===== src/rtl/hazard_pkg.sv =====
// Shared types and encodings for the multi-cycle hazard controller.
package hazard_pkg;
  typedef enum logic [1:0] {IDLE, RUN, MEM_WAIT, MDU_BUSY} hz_state_t;

  localparam logic [2:0] RESULTSRC_LOAD = 3'b001;
  localparam logic [1:0] PCSRC_BR       = 2'b01;
  localparam logic [1:0] PCSRC_JALR     = 2'b10;

  localparam logic [1:0] FWD_NONE = 2'b00;
  localparam logic [1:0] FWD_W    = 2'b01;
  localparam logic [1:0] FWD_M    = 2'b10;
endpackage


===== src/rtl/hazard_sat_counter.sv =====
// Saturating up-counter; sticks at all-ones instead of wrapping.
module hazard_sat_counter #(
  parameter int CNT_WIDTH = 32
) (
  input  logic                 clk,
  input  logic                 rst,
  input  logic                 inc,
  output logic [CNT_WIDTH-1:0] count
);
  always_ff @(posedge clk or posedge rst) begin
    if (rst)                        count <= '0;
    else if (inc && (count != '1))  count <= count + CNT_WIDTH'(1);
  end
endmodule


===== src/rtl/hazard_ctrl_mc.sv =====
// Hazard controller for the 5-stage pipeline: forwarding, load-use, branch flush,
// cache-miss freeze, multi-cycle MDU occupancy of EX, and perf counters.
module hazard_ctrl_mc
  import hazard_pkg::*;
#(
  parameter int REG_FILE_ADDR_WIDTH = 5,
  parameter int MDU_LATENCY         = 4,
  parameter int CNT_WIDTH           = 32
) (
  input  logic                           clk,
  input  logic                           rst,
  input  logic                           trigger,
  input  logic [REG_FILE_ADDR_WIDTH-1:0] rs1d,
  input  logic [REG_FILE_ADDR_WIDTH-1:0] rs2d,
  input  logic [REG_FILE_ADDR_WIDTH-1:0] rs1e,
  input  logic [REG_FILE_ADDR_WIDTH-1:0] rs2e,
  input  logic [REG_FILE_ADDR_WIDTH-1:0] rde,
  input  logic [2:0]                     resultsrce,
  input  logic [1:0]                     pcsrce,
  input  logic                           muldive,
  input  logic [REG_FILE_ADDR_WIDTH-1:0] rdm,
  input  logic                           regwritem,
  input  logic [REG_FILE_ADDR_WIDTH-1:0] rdw,
  input  logic                           regwritew,
  input  logic                           cache_missm,
  input  logic                           cache_readym,
  output logic [1:0]                     forwardae,
  output logic [1:0]                     forwardbe,
  output logic                           stallf,
  output logic                           stalld,
  output logic                           stalle,
  output logic                           stallm,
  output logic                           flushd,
  output logic                           flushe,
  output logic                           flushm,
  output logic                           flushw,
  output logic                           mdu_busy,
  output logic [CNT_WIDTH-1:0]           stall_cnt,
  output logic [CNT_WIDTH-1:0]           flush_cnt
);
  localparam int AW = REG_FILE_ADDR_WIDTH;
  localparam int CW = $clog2(MDU_LATENCY);

  hz_state_t state, state_nxt;
  logic [CW-1:0] cnt;
  logic [1:0][AW-1:0] rse;
  logic [1:0][1:0] fwd;
  logic loaduse, redirect;
  logic idle, freeze_mem, freeze_mdu, eval_hz;

  assign rse = {rs2e, rs1e};

  always_comb begin
    for (int i = 0; i < 2; i++) begin
      fwd[i] = FWD_NONE;
      if (rse[i] != '0) begin
        if (regwritem && (rdm == rse[i]))      fwd[i] = FWD_M;
        else if (regwritew && (rdw == rse[i])) fwd[i] = FWD_W;
      end
    end
    loaduse  = (resultsrce == RESULTSRC_LOAD) && (rde != '0) &&
               ((rde == rs1d) || (rde == rs2d));
    redirect = (pcsrce == PCSRC_BR) || (pcsrce == PCSRC_JALR);
  end

  assign forwardae = fwd[0];
  assign forwardbe = fwd[1];

  // A miss release re-evaluates EX fully (a mul/div may have been waiting behind
  // the miss); an MDU release only evaluates load-use/branch since muldive still
  // flags the op that is leaving EX.
  always_comb begin
    state_nxt  = state;
    idle       = 1'b0;
    freeze_mem = 1'b0;
    freeze_mdu = 1'b0;
    eval_hz    = 1'b0;
    unique case (state)
      IDLE: begin
        idle = 1'b1;
        if (trigger) state_nxt = RUN;
      end
      RUN, MEM_WAIT: begin
        if ((state == MEM_WAIT && !cache_readym) ||
            (state == RUN && cache_missm && !cache_readym)) begin
          freeze_mem = 1'b1;
          state_nxt  = MEM_WAIT;
        end else if (muldive) begin
          freeze_mdu = 1'b1;
          state_nxt  = MDU_BUSY;
        end else begin
          eval_hz    = 1'b1;
          state_nxt  = RUN;
        end
      end
      MDU_BUSY: begin
        if (cnt != '0) freeze_mdu = 1'b1;
        else begin
          eval_hz   = 1'b1;
          state_nxt = RUN;
        end
      end
      default: state_nxt = IDLE;
    endcase
  end

  assign stallf   = idle | freeze_mem | freeze_mdu | (eval_hz & loaduse);
  assign stalld   = stallf;
  assign stalle   = freeze_mem | freeze_mdu;
  assign stallm   = freeze_mem;
  assign flushw   = freeze_mem;
  assign flushm   = freeze_mdu;
  assign flushe   = eval_hz & (loaduse | redirect);
  assign flushd   = eval_hz & ~loaduse & redirect;
  assign mdu_busy = (state == MDU_BUSY);

  always_ff @(posedge clk or posedge rst) begin
    if (rst) begin
      state <= IDLE;
      cnt   <= '0;
    end else begin
      state <= state_nxt;
      if (freeze_mdu && (state != MDU_BUSY)) cnt <= CW'(MDU_LATENCY - 2);
      else if ((state == MDU_BUSY) && (cnt != '0)) cnt <= cnt - CW'(1);
    end
  end

  logic [1:0] cnt_inc;
  logic [1:0][CNT_WIDTH-1:0] cnt_val;

  assign cnt_inc   = {flushd, stallf & ~idle};
  assign stall_cnt = cnt_val[0];
  assign flush_cnt = cnt_val[1];

  for (genvar g = 0; g < 2; g++) begin : g_cnt
    hazard_sat_counter #(.CNT_WIDTH(CNT_WIDTH)) u_cnt (
      .clk   (clk),
      .rst   (rst),
      .inc   (cnt_inc[g]),
      .count (cnt_val[g])
    );
  end
endmodule


===== config.mk =====
export PLATFORM = ihp-sg13g2
export DESIGN_NAME = hazard_ctrl_mc
export DESIGN_NICKNAME = d
export VERILOG_FILES = /design/src/rtl/hazard_pkg.sv /design/src/rtl/hazard_sat_counter.sv /design/src/rtl/hazard_ctrl_mc.sv
export SDC_FILE = /design/constraint.sdc
export NUM_CORES = 1
export LEC_CHECK = 0
export BUFFER_PORTS_ARGS = -buffer_cell sg13g2_buf_1
export CORE_MARGIN = 20
export CORE_UTILIZATION = 30
export DETAILED_ROUTE_END_ITERATION = 10
export PLACE_DENSITY_LB_ADDON = 0.25
export SLEW_MARGIN = 5
export SYNTH_ARGS = -nofsm -noshare
export SYNTH_HDL_FRONTEND = slang
export SYNTH_SLANG_ARGS = --single-unit

===== constraint.sdc =====
create_clock -name clk -period 2.1 [get_ports clk]
set_input_delay 0.525 -clock clk [delete_from_list [all_inputs] [get_ports clk]]
set_output_delay 0.525 -clock clk [all_outputs]
set_load 0.01 [all_outputs]

==> results.tsv, run 1 <==
metric	value	unit
I/O pin cnt	125	
share of layout cells above drive strength 1	0.0459	
synthesis-to-finish area growth	24.9	%
CP Launch Type	primary input	
Fin Clk Skew	4.04	ps
DRC viols	0	
Routed WL	15.7	mm
initial DRC count	165	
Site Rows	39	
Routability Congestion	0.636	
Post-DP HPWL	13.0	mm
TAP cells	0	
die width	193	um
Synth cell types	32	
Mapped Nets	451	
setup violators final	0	
ant diodes	0	
worst rel slew slack	0.842	
initial antenna violation count	0	
Post-CTS Setup Bufs	0	
worst path bufs/invs	3	
WL per Instance	27.7	um
CORE AREA	22500	um2
Root Buffer Master	buf_8	
Worst-Margin Slew	396	ps
Setup Crit Path Kind	in2out	
syn_area_per_cell	17.4	um2
Leakage Power	899	nW
Fin. Hold Viols	0	
maximum vdd drop	4940	uV
cts hold-fix bufs	0	
Die Span Y	193	um
clk buf depth	2	
CP endpoint kind	output pin	
crit-path most repeated cell	buf_1	
overall routing resource usage	0.0593	
max-slew violations	0	
Ys Warns	1	
commonest non-fill, non-tap cell in the layout	buf_1	
CP max stage cell	o21ai_1	
Peak Freq	0.509	GHz
Mapped Cells	403	
P per Cell Area	512	nW/um2
cells along the critical path	buf_1, xor2_1, nor3_1, a22oi_1, o21ai_1, buf_8, nor2_1, buf_1	
status	finished, violations left	
Clock Latency Late Sink	290	ps
first-pass GRT wire length	24.6	mm
Design Area, Final	8770	um2
CP top delay family	buffers and inverters	
top cells by area, synth	dfrbpq_1 (47%), xnor2_1 (11%), xor2_1 (8.5%), nand4_1 (4.5%), nand3_1 (3.6%)	
CTS Buf Count	17	
Synth area leader	dfrbpq_1	
failing checks	max-fanout violations	
Crit path largest cell delay	170	ps
max-fanout violation count	1	
GRT Residual Overflow	0	
sequential-to-total area share from yosys stat	0.474	
most frequent cells in the layout	buf_1 (151), dfrbpq_1 (68), xnor2_1 (51), xor2_1 (41), inv_1 (30)	
DP Area	7960	um2
TritonCTS Sinks	68	
worst min-delay path class	reg2reg	
Critical Path RT	1570	ps
Max-Cap Viols	0	
fin crit share	0.935	
Vias/cell	5.82	
crit-path max FO	8	
Critical Path AT	1440	ps
CTS tree	built	
Die Area	37200	um2
unrepaired setup endpoints after global routing	no	
PnR Total Power	0.00449	W
FF+latch count, synth	68	
DRT Pass-1 Iters	4	
Clock transition at path regs	30	ps
clock period minus worst slack	1960	ps
# H-tree levels	4	
TNS Setup	0	ps
DR vias	3299	
vias in the first global route	3566	
Buffers on Ports	124	
largest net degree at the start of global routing	17	
top-area cell type share of the netlist area	0.474	
CTS resizes	0	
Cell Area, Synth	7020	um2
nets	605	
post-route ant nets	0	
Starting Density	0.312	
cell families (layout without fill, tap and decap cells):
family / count (synthesis) / after routing / synth area share
XOR/XNOR: 92 / 92 / 0.190
buffers and inverters: 37 / 201 / 0.0450
flip-flops: 68 / 68 / 0.474
AO/OA/AOI/OAI: 16 / 16 / 0.0225
AND/OR/NAND/NOR: 188 / 188 / 0.263
multiplexers: 2 / 2 / 0.00517
routing by layer:
| layer | global-route usage | wire length, um | vias up |
|---|---|---|---|
| Metal1 | - | - | 1774 |
| Metal5 | 0 | 0 | - |
| Metal4 | 0 | 228 | 0 |
| Metal2 | 0.146 | 8320 | 1487 |
| Metal3 | 0.0964 | 7170 | 38 |
report_power, final:
group	internal (W)	switching, W
clock	0.00116	0.000466
combinational	0.000338	0.000481
sequential	0.00195	0.0000982
total	0.00345	0.00105
registers in the layout (all words and copies together) (netlist names):
name and flops:
g_cnt.u_cnt.count 64, cnt 2, state 2
final timing paths:
kind | end | from | slack (ps) | depth (start not counted)
worst max-delay path | flushd | rde[3] | 140 | 8
worst min-delay path | g_cnt[0].u_cnt.count[25]$_DFFE_PP0P_ | g_cnt[0].u_cnt.count[25]$_DFFE_PP0P_ | 290 | 1
worst max register to register | g_cnt[1].u_cnt.count[13]$_DFFE_PP0P_ | g_cnt[1].u_cnt.count[22]$_DFFE_PP0P_ | 390 | 6
worst min register to register | g_cnt[0].u_cnt.count[25]$_DFFE_PP0P_ | g_cnt[0].u_cnt.count[25]$_DFFE_PP0P_ | 290 | 1
max in group asynchronous | g_cnt[1].u_cnt.count[20]$_DFFE_PP0P_ | rst | 990 | 4
min in group asynchronous | g_cnt[1].u_cnt.count[9]$_DFFE_PP0P_ | rst | 560 | 2
worst register-to-register path: stages (launching register included):
cell      delay (ps)
dfrbpq_1         250
and4_1           210
and4_1           240
nand4_1          250
o21ai_1          400
nor4_1           130
xnor2_1          120
area by class of cell:
class / count / area (um2)
fill: 1435 / 13700
multi-input combinational: 298 / 3370
sequential: 68 / 3330
timing repair buffer: 154 / 1150
clock buffer: 17 / 749
inverter: 18 / 98.0
clock inverter: 12 / 65.3
Yosys cell counts (all sizes together):
cell     n
dfrbpq  68
xnor2   51
xor2    41
nand4   29
nand3   28
nand2   23
nor3    22
nor4    22
buf     19
inv     18
nor2    16
and2    15
o21ai   10
nor2b    8
and4     7
and3     6
nand2b   6
nand3b   3
a21oi    2
a22oi    2
mux2     2
or2      2
a21o     1
a221oi   1
or4      1
per-stage QoR:
stage               setup WS [ps]  hold WS, ps  cells  utilization
floorplan                     179          285    403            -
global placement              166          277    538        0.354
detailed placement            135          281    538        0.354
CTS                           127          291    567        0.390
global route                 8.04          304    567        0.390
finish                        136          286    567        0.390
Power figures use the tool's default switching activity.
==> run 2: changes to the inputs <==
--- a/config.mk
+++ b/config.mk
@@ -5,6 +5,7 @@
 export SDC_FILE = /design/constraint.sdc
 export NUM_CORES = 1
 export LEC_CHECK = 0
+export ABC_AREA = 1
 export BUFFER_PORTS_ARGS = -buffer_cell sg13g2_buf_1
 export CORE_MARGIN = 20
 export CORE_UTILIZATION = 30
==> run 2 against run 1 <==
The flow finishes with violations (max-fanout violations, negative setup slack). Largest cell class unchanged. Hold slack improved by 13 ps. Synthesized area up 6.3%. Die area is 5.0% higher. Clock power is essentially flat. Wire length up 12%.
==> results.tsv, run 2 <==
metric	value	unit
# H-tree levels	4	
commonest cells in the netlist	dfrbpq_1 (68), o21ai_1 (68), nand2_1 (67)	
I/O pin cnt	125	
crit-path max FO	2	
TAP cells	0	
Critical Path AT	2640	ps
max-slew violations	0	
Die Area	39100	um2
Critical Path RT	2270	ps
TritonCTS Sinks	68	
Leakage Power	912	nW
CP max stage cell	dfrbpq_2	
Vias/cell	5.08	
initial antenna violation count	0	
fin crit share	1.18	
worst min-delay path class	reg2reg	
unrepaired setup endpoints after global routing	yes	
DRC viols	0	
cts hold-fix bufs	0	
Largest regs	g_cnt.u_cnt.count (64), cnt (2), state (2)	
Fill cells	1480	
Synth area leader	dfrbpq_1	
Worst-Margin Slew	243	ps
FF+latch count, synth	68	
Buffers on Ports	124	
register bank with the most flops	g_cnt.u_cnt.count	
Routability Congestion	0.584	
top-area cell type share of the netlist area	0.446	
clk buf depth	2	
Routed WL	17.6	mm
Fin Clk Skew	4.28	ps
GRT Residual Overflow	0	
commonest non-fill, non-tap cell in the layout	buf_1	
crit-path most repeated cell	buf_1	
TNS Setup	-8430	ps
Clock Latency Late Sink	300	ps
Die Span Y	198	um
Max-Cap Viols	0	
ant diodes	0	
multi-input logic area	3720	um2
CP top delay family	buffers and inverters	
worst rel slew slack	0.903	
number of cells on the critical path	29	
P per Cell Area	544	nW/um2
first-pass GRT wire length	27.8	mm
initial DRC count	144	
Cell Area, Synth	7460	um2
nets	809	
worst setup margin	-373	ps
DR vias	3916	
status	finished, violations left	
Post-DP HPWL	13.2	mm
worst hold slack	299	ps
Mapped Cells	476	
Starting Density	0.306	
CORE AREA	24400	um2
setup violators final	40	
CTS tree	built	
Peak Freq	0.404	GHz
Site Rows	41	
setup slack, reg-to-reg	-370	ps
CP Launch Type	flop	
WL per Instance	22.8	um
largest net degree at the start of global routing	17	
Ys Warns	1	
Synth cell types	30	
Setup Crit Path Kind	reg2reg	
overall routing resource usage	0.0626	
sequential-to-total area share from yosys stat	0.446	
max reg flops	64	
CTS Buf Count	17	
r2r endpoint	g_cnt[1].u_cnt.count[8]$_DFFE_PP0P_	
Crit path largest cell delay	190	ps
ys flop type	dfrbpq_1	
Clock transition at path regs	30	ps
DRT Pass-1 Iters	4	
RR Startpoint	g_cnt[1].u_cnt.count[1]$_DFFE_PP0P_	
Design Area, Final	10900	um2
worst setup path endpoint	g_cnt[1].u_cnt.count[8]$_DFFE_PP0P_	
register cell area after layout	3340	um2
max-fanout violation count	1	
DP Area	8900	um2
synthesis-to-finish area growth	46.5	%
vias in the first global route	4231	
failing checks	max-fanout violations, negative setup slack	
Worst Reg-to-Reg Cells	29	
most frequent cells in the layout	buf_1 (239), o21ai_1 (68), nand2_2 (66), dfrbpq_1 (64), inv_1 (60)	
Fin. Hold Viols	0	
top cells by area, synth	dfrbpq_1 (45%), xnor2_1 (11%), o21ai_1 (8.3%), nand2_1 (6.5%), nand2_2 (4.7%)	
Mapped Nets	524	
Root Buffer Master	buf_8	
worst path bufs/invs	21	
die width	198	um
worst setup path startpoint	g_cnt[1].u_cnt.count[1]$_DFFE_PP0P_	
critical hold path startpoint	g_cnt[0].u_cnt.count[16]$_DFFE_PP0P_	
CP endpoint kind	flop	
syn_area_per_cell	15.7	um2
post-route ant nets	0	
share of layout cells above drive strength 1	0.200	
maximum vdd drop	6290	uV
clock period minus worst slack	2470	ps
==> run 2: changes by cell type in the layout (fill, tap and decap cells not counted), moves of 14 or more <==
cell	delta
buf_1	+88
nand2_2	+66
o21ai_1	+58
inv_1	+30
xor2_1	-23
buf_8	+21
nand3_1	-20
nor4_1	-16
nor3_1	-15
nand4_1	-14
==> run 2: power breakdown <==
group | switching, W | total [W] | internal, W
clock network | 0.000478 | 0.00163 | 0.00116
registers | 0.0000522 | 0.00201 | 0.00195
logic | 0.000958 | 0.00231 | 0.00135
==> run 2: cell families (layout without fill, tap and decap cells) <==
family                    after synthesis  in the layout  synth area share
xor gates and xnor gates               75             75             0.146
buffers and inverters                  66            361            0.0771
AOI/OAI and AO/OA                      81             81             0.101
and+or+nand+nor                       186            186             0.230
DFF                                    68             68             0.446
==> run 2: metrics by stage <==
| step | total power, W | utilization | setup WS (ps) | cells |
|---|---|---|---|---|
| after floorplan | 0.00306 | - | -283 | 476 |
| after global placement | 0.00335 | 0.365 | -102 | 668 |
| after detailed placement | 0.00337 | 0.365 | -141 | 668 |
| after CTS | 0.00569 | 0.435 | -127 | 770 |
| after global routing | 0.00622 | 0.448 | -568 | 771 |
| final | 0.00595 | 0.448 | -373 | 771 |
==> run 2: worst min path at each step <==
stage	depth (start not counted)	slack, ps	to
floorplan	2	290	cnt[1]$_DFFE_PP0P_
global placement	2	290	g_cnt[1].u_cnt.count[13]$_DFFE_PP0P_
detailed placement	2	300	g_cnt[1].u_cnt.count[31]$_DFFE_PP0P_
CTS	2	310	g_cnt[0].u_cnt.count[16]$_DFFE_PP0P_
global route	2	320	g_cnt[1].u_cnt.count[18]$_DFFE_PP0P_
finish	2	300	g_cnt[0].u_cnt.count[16]$_DFFE_PP0P_
==> run 2: layout make-up <==
cell class,count,area share
Clock buffer,17,0.0685
Timing Repair Buffer,281,0.254
Inverter,51,0.0269
Clock inverter,12,0.00597
Sequential cell,68,0.305
Multi-Input combinational cell,342,0.340
==> run 2: what timing repair did <==
item / CTS / global route
hold endpoints to repair: 0 / 0
gates resized for setup: 55 / 38
setup endpoints to repair: 62 / 65
cloned: 0 / 0
pin swaps: 7 / 11
setup buffers: 76 / 11
==> run 2: tightest hold or removal path, stage by stage (launching register included) <==
cell      delay, ps
dfrbpq_1        190
nand2_2          40
o21ai_1          30
==> run 2: metal layers <==
layer   up-vias  wire, um  GRT usage  part of all wire
Metal1     2182         -          -                 -
Metal2     1674     10300      0.166              0.58
Metal3       60      6980     0.0911              0.40
Metal4        0       358    0.00251             0.020
Metal5        -         0          0                 0
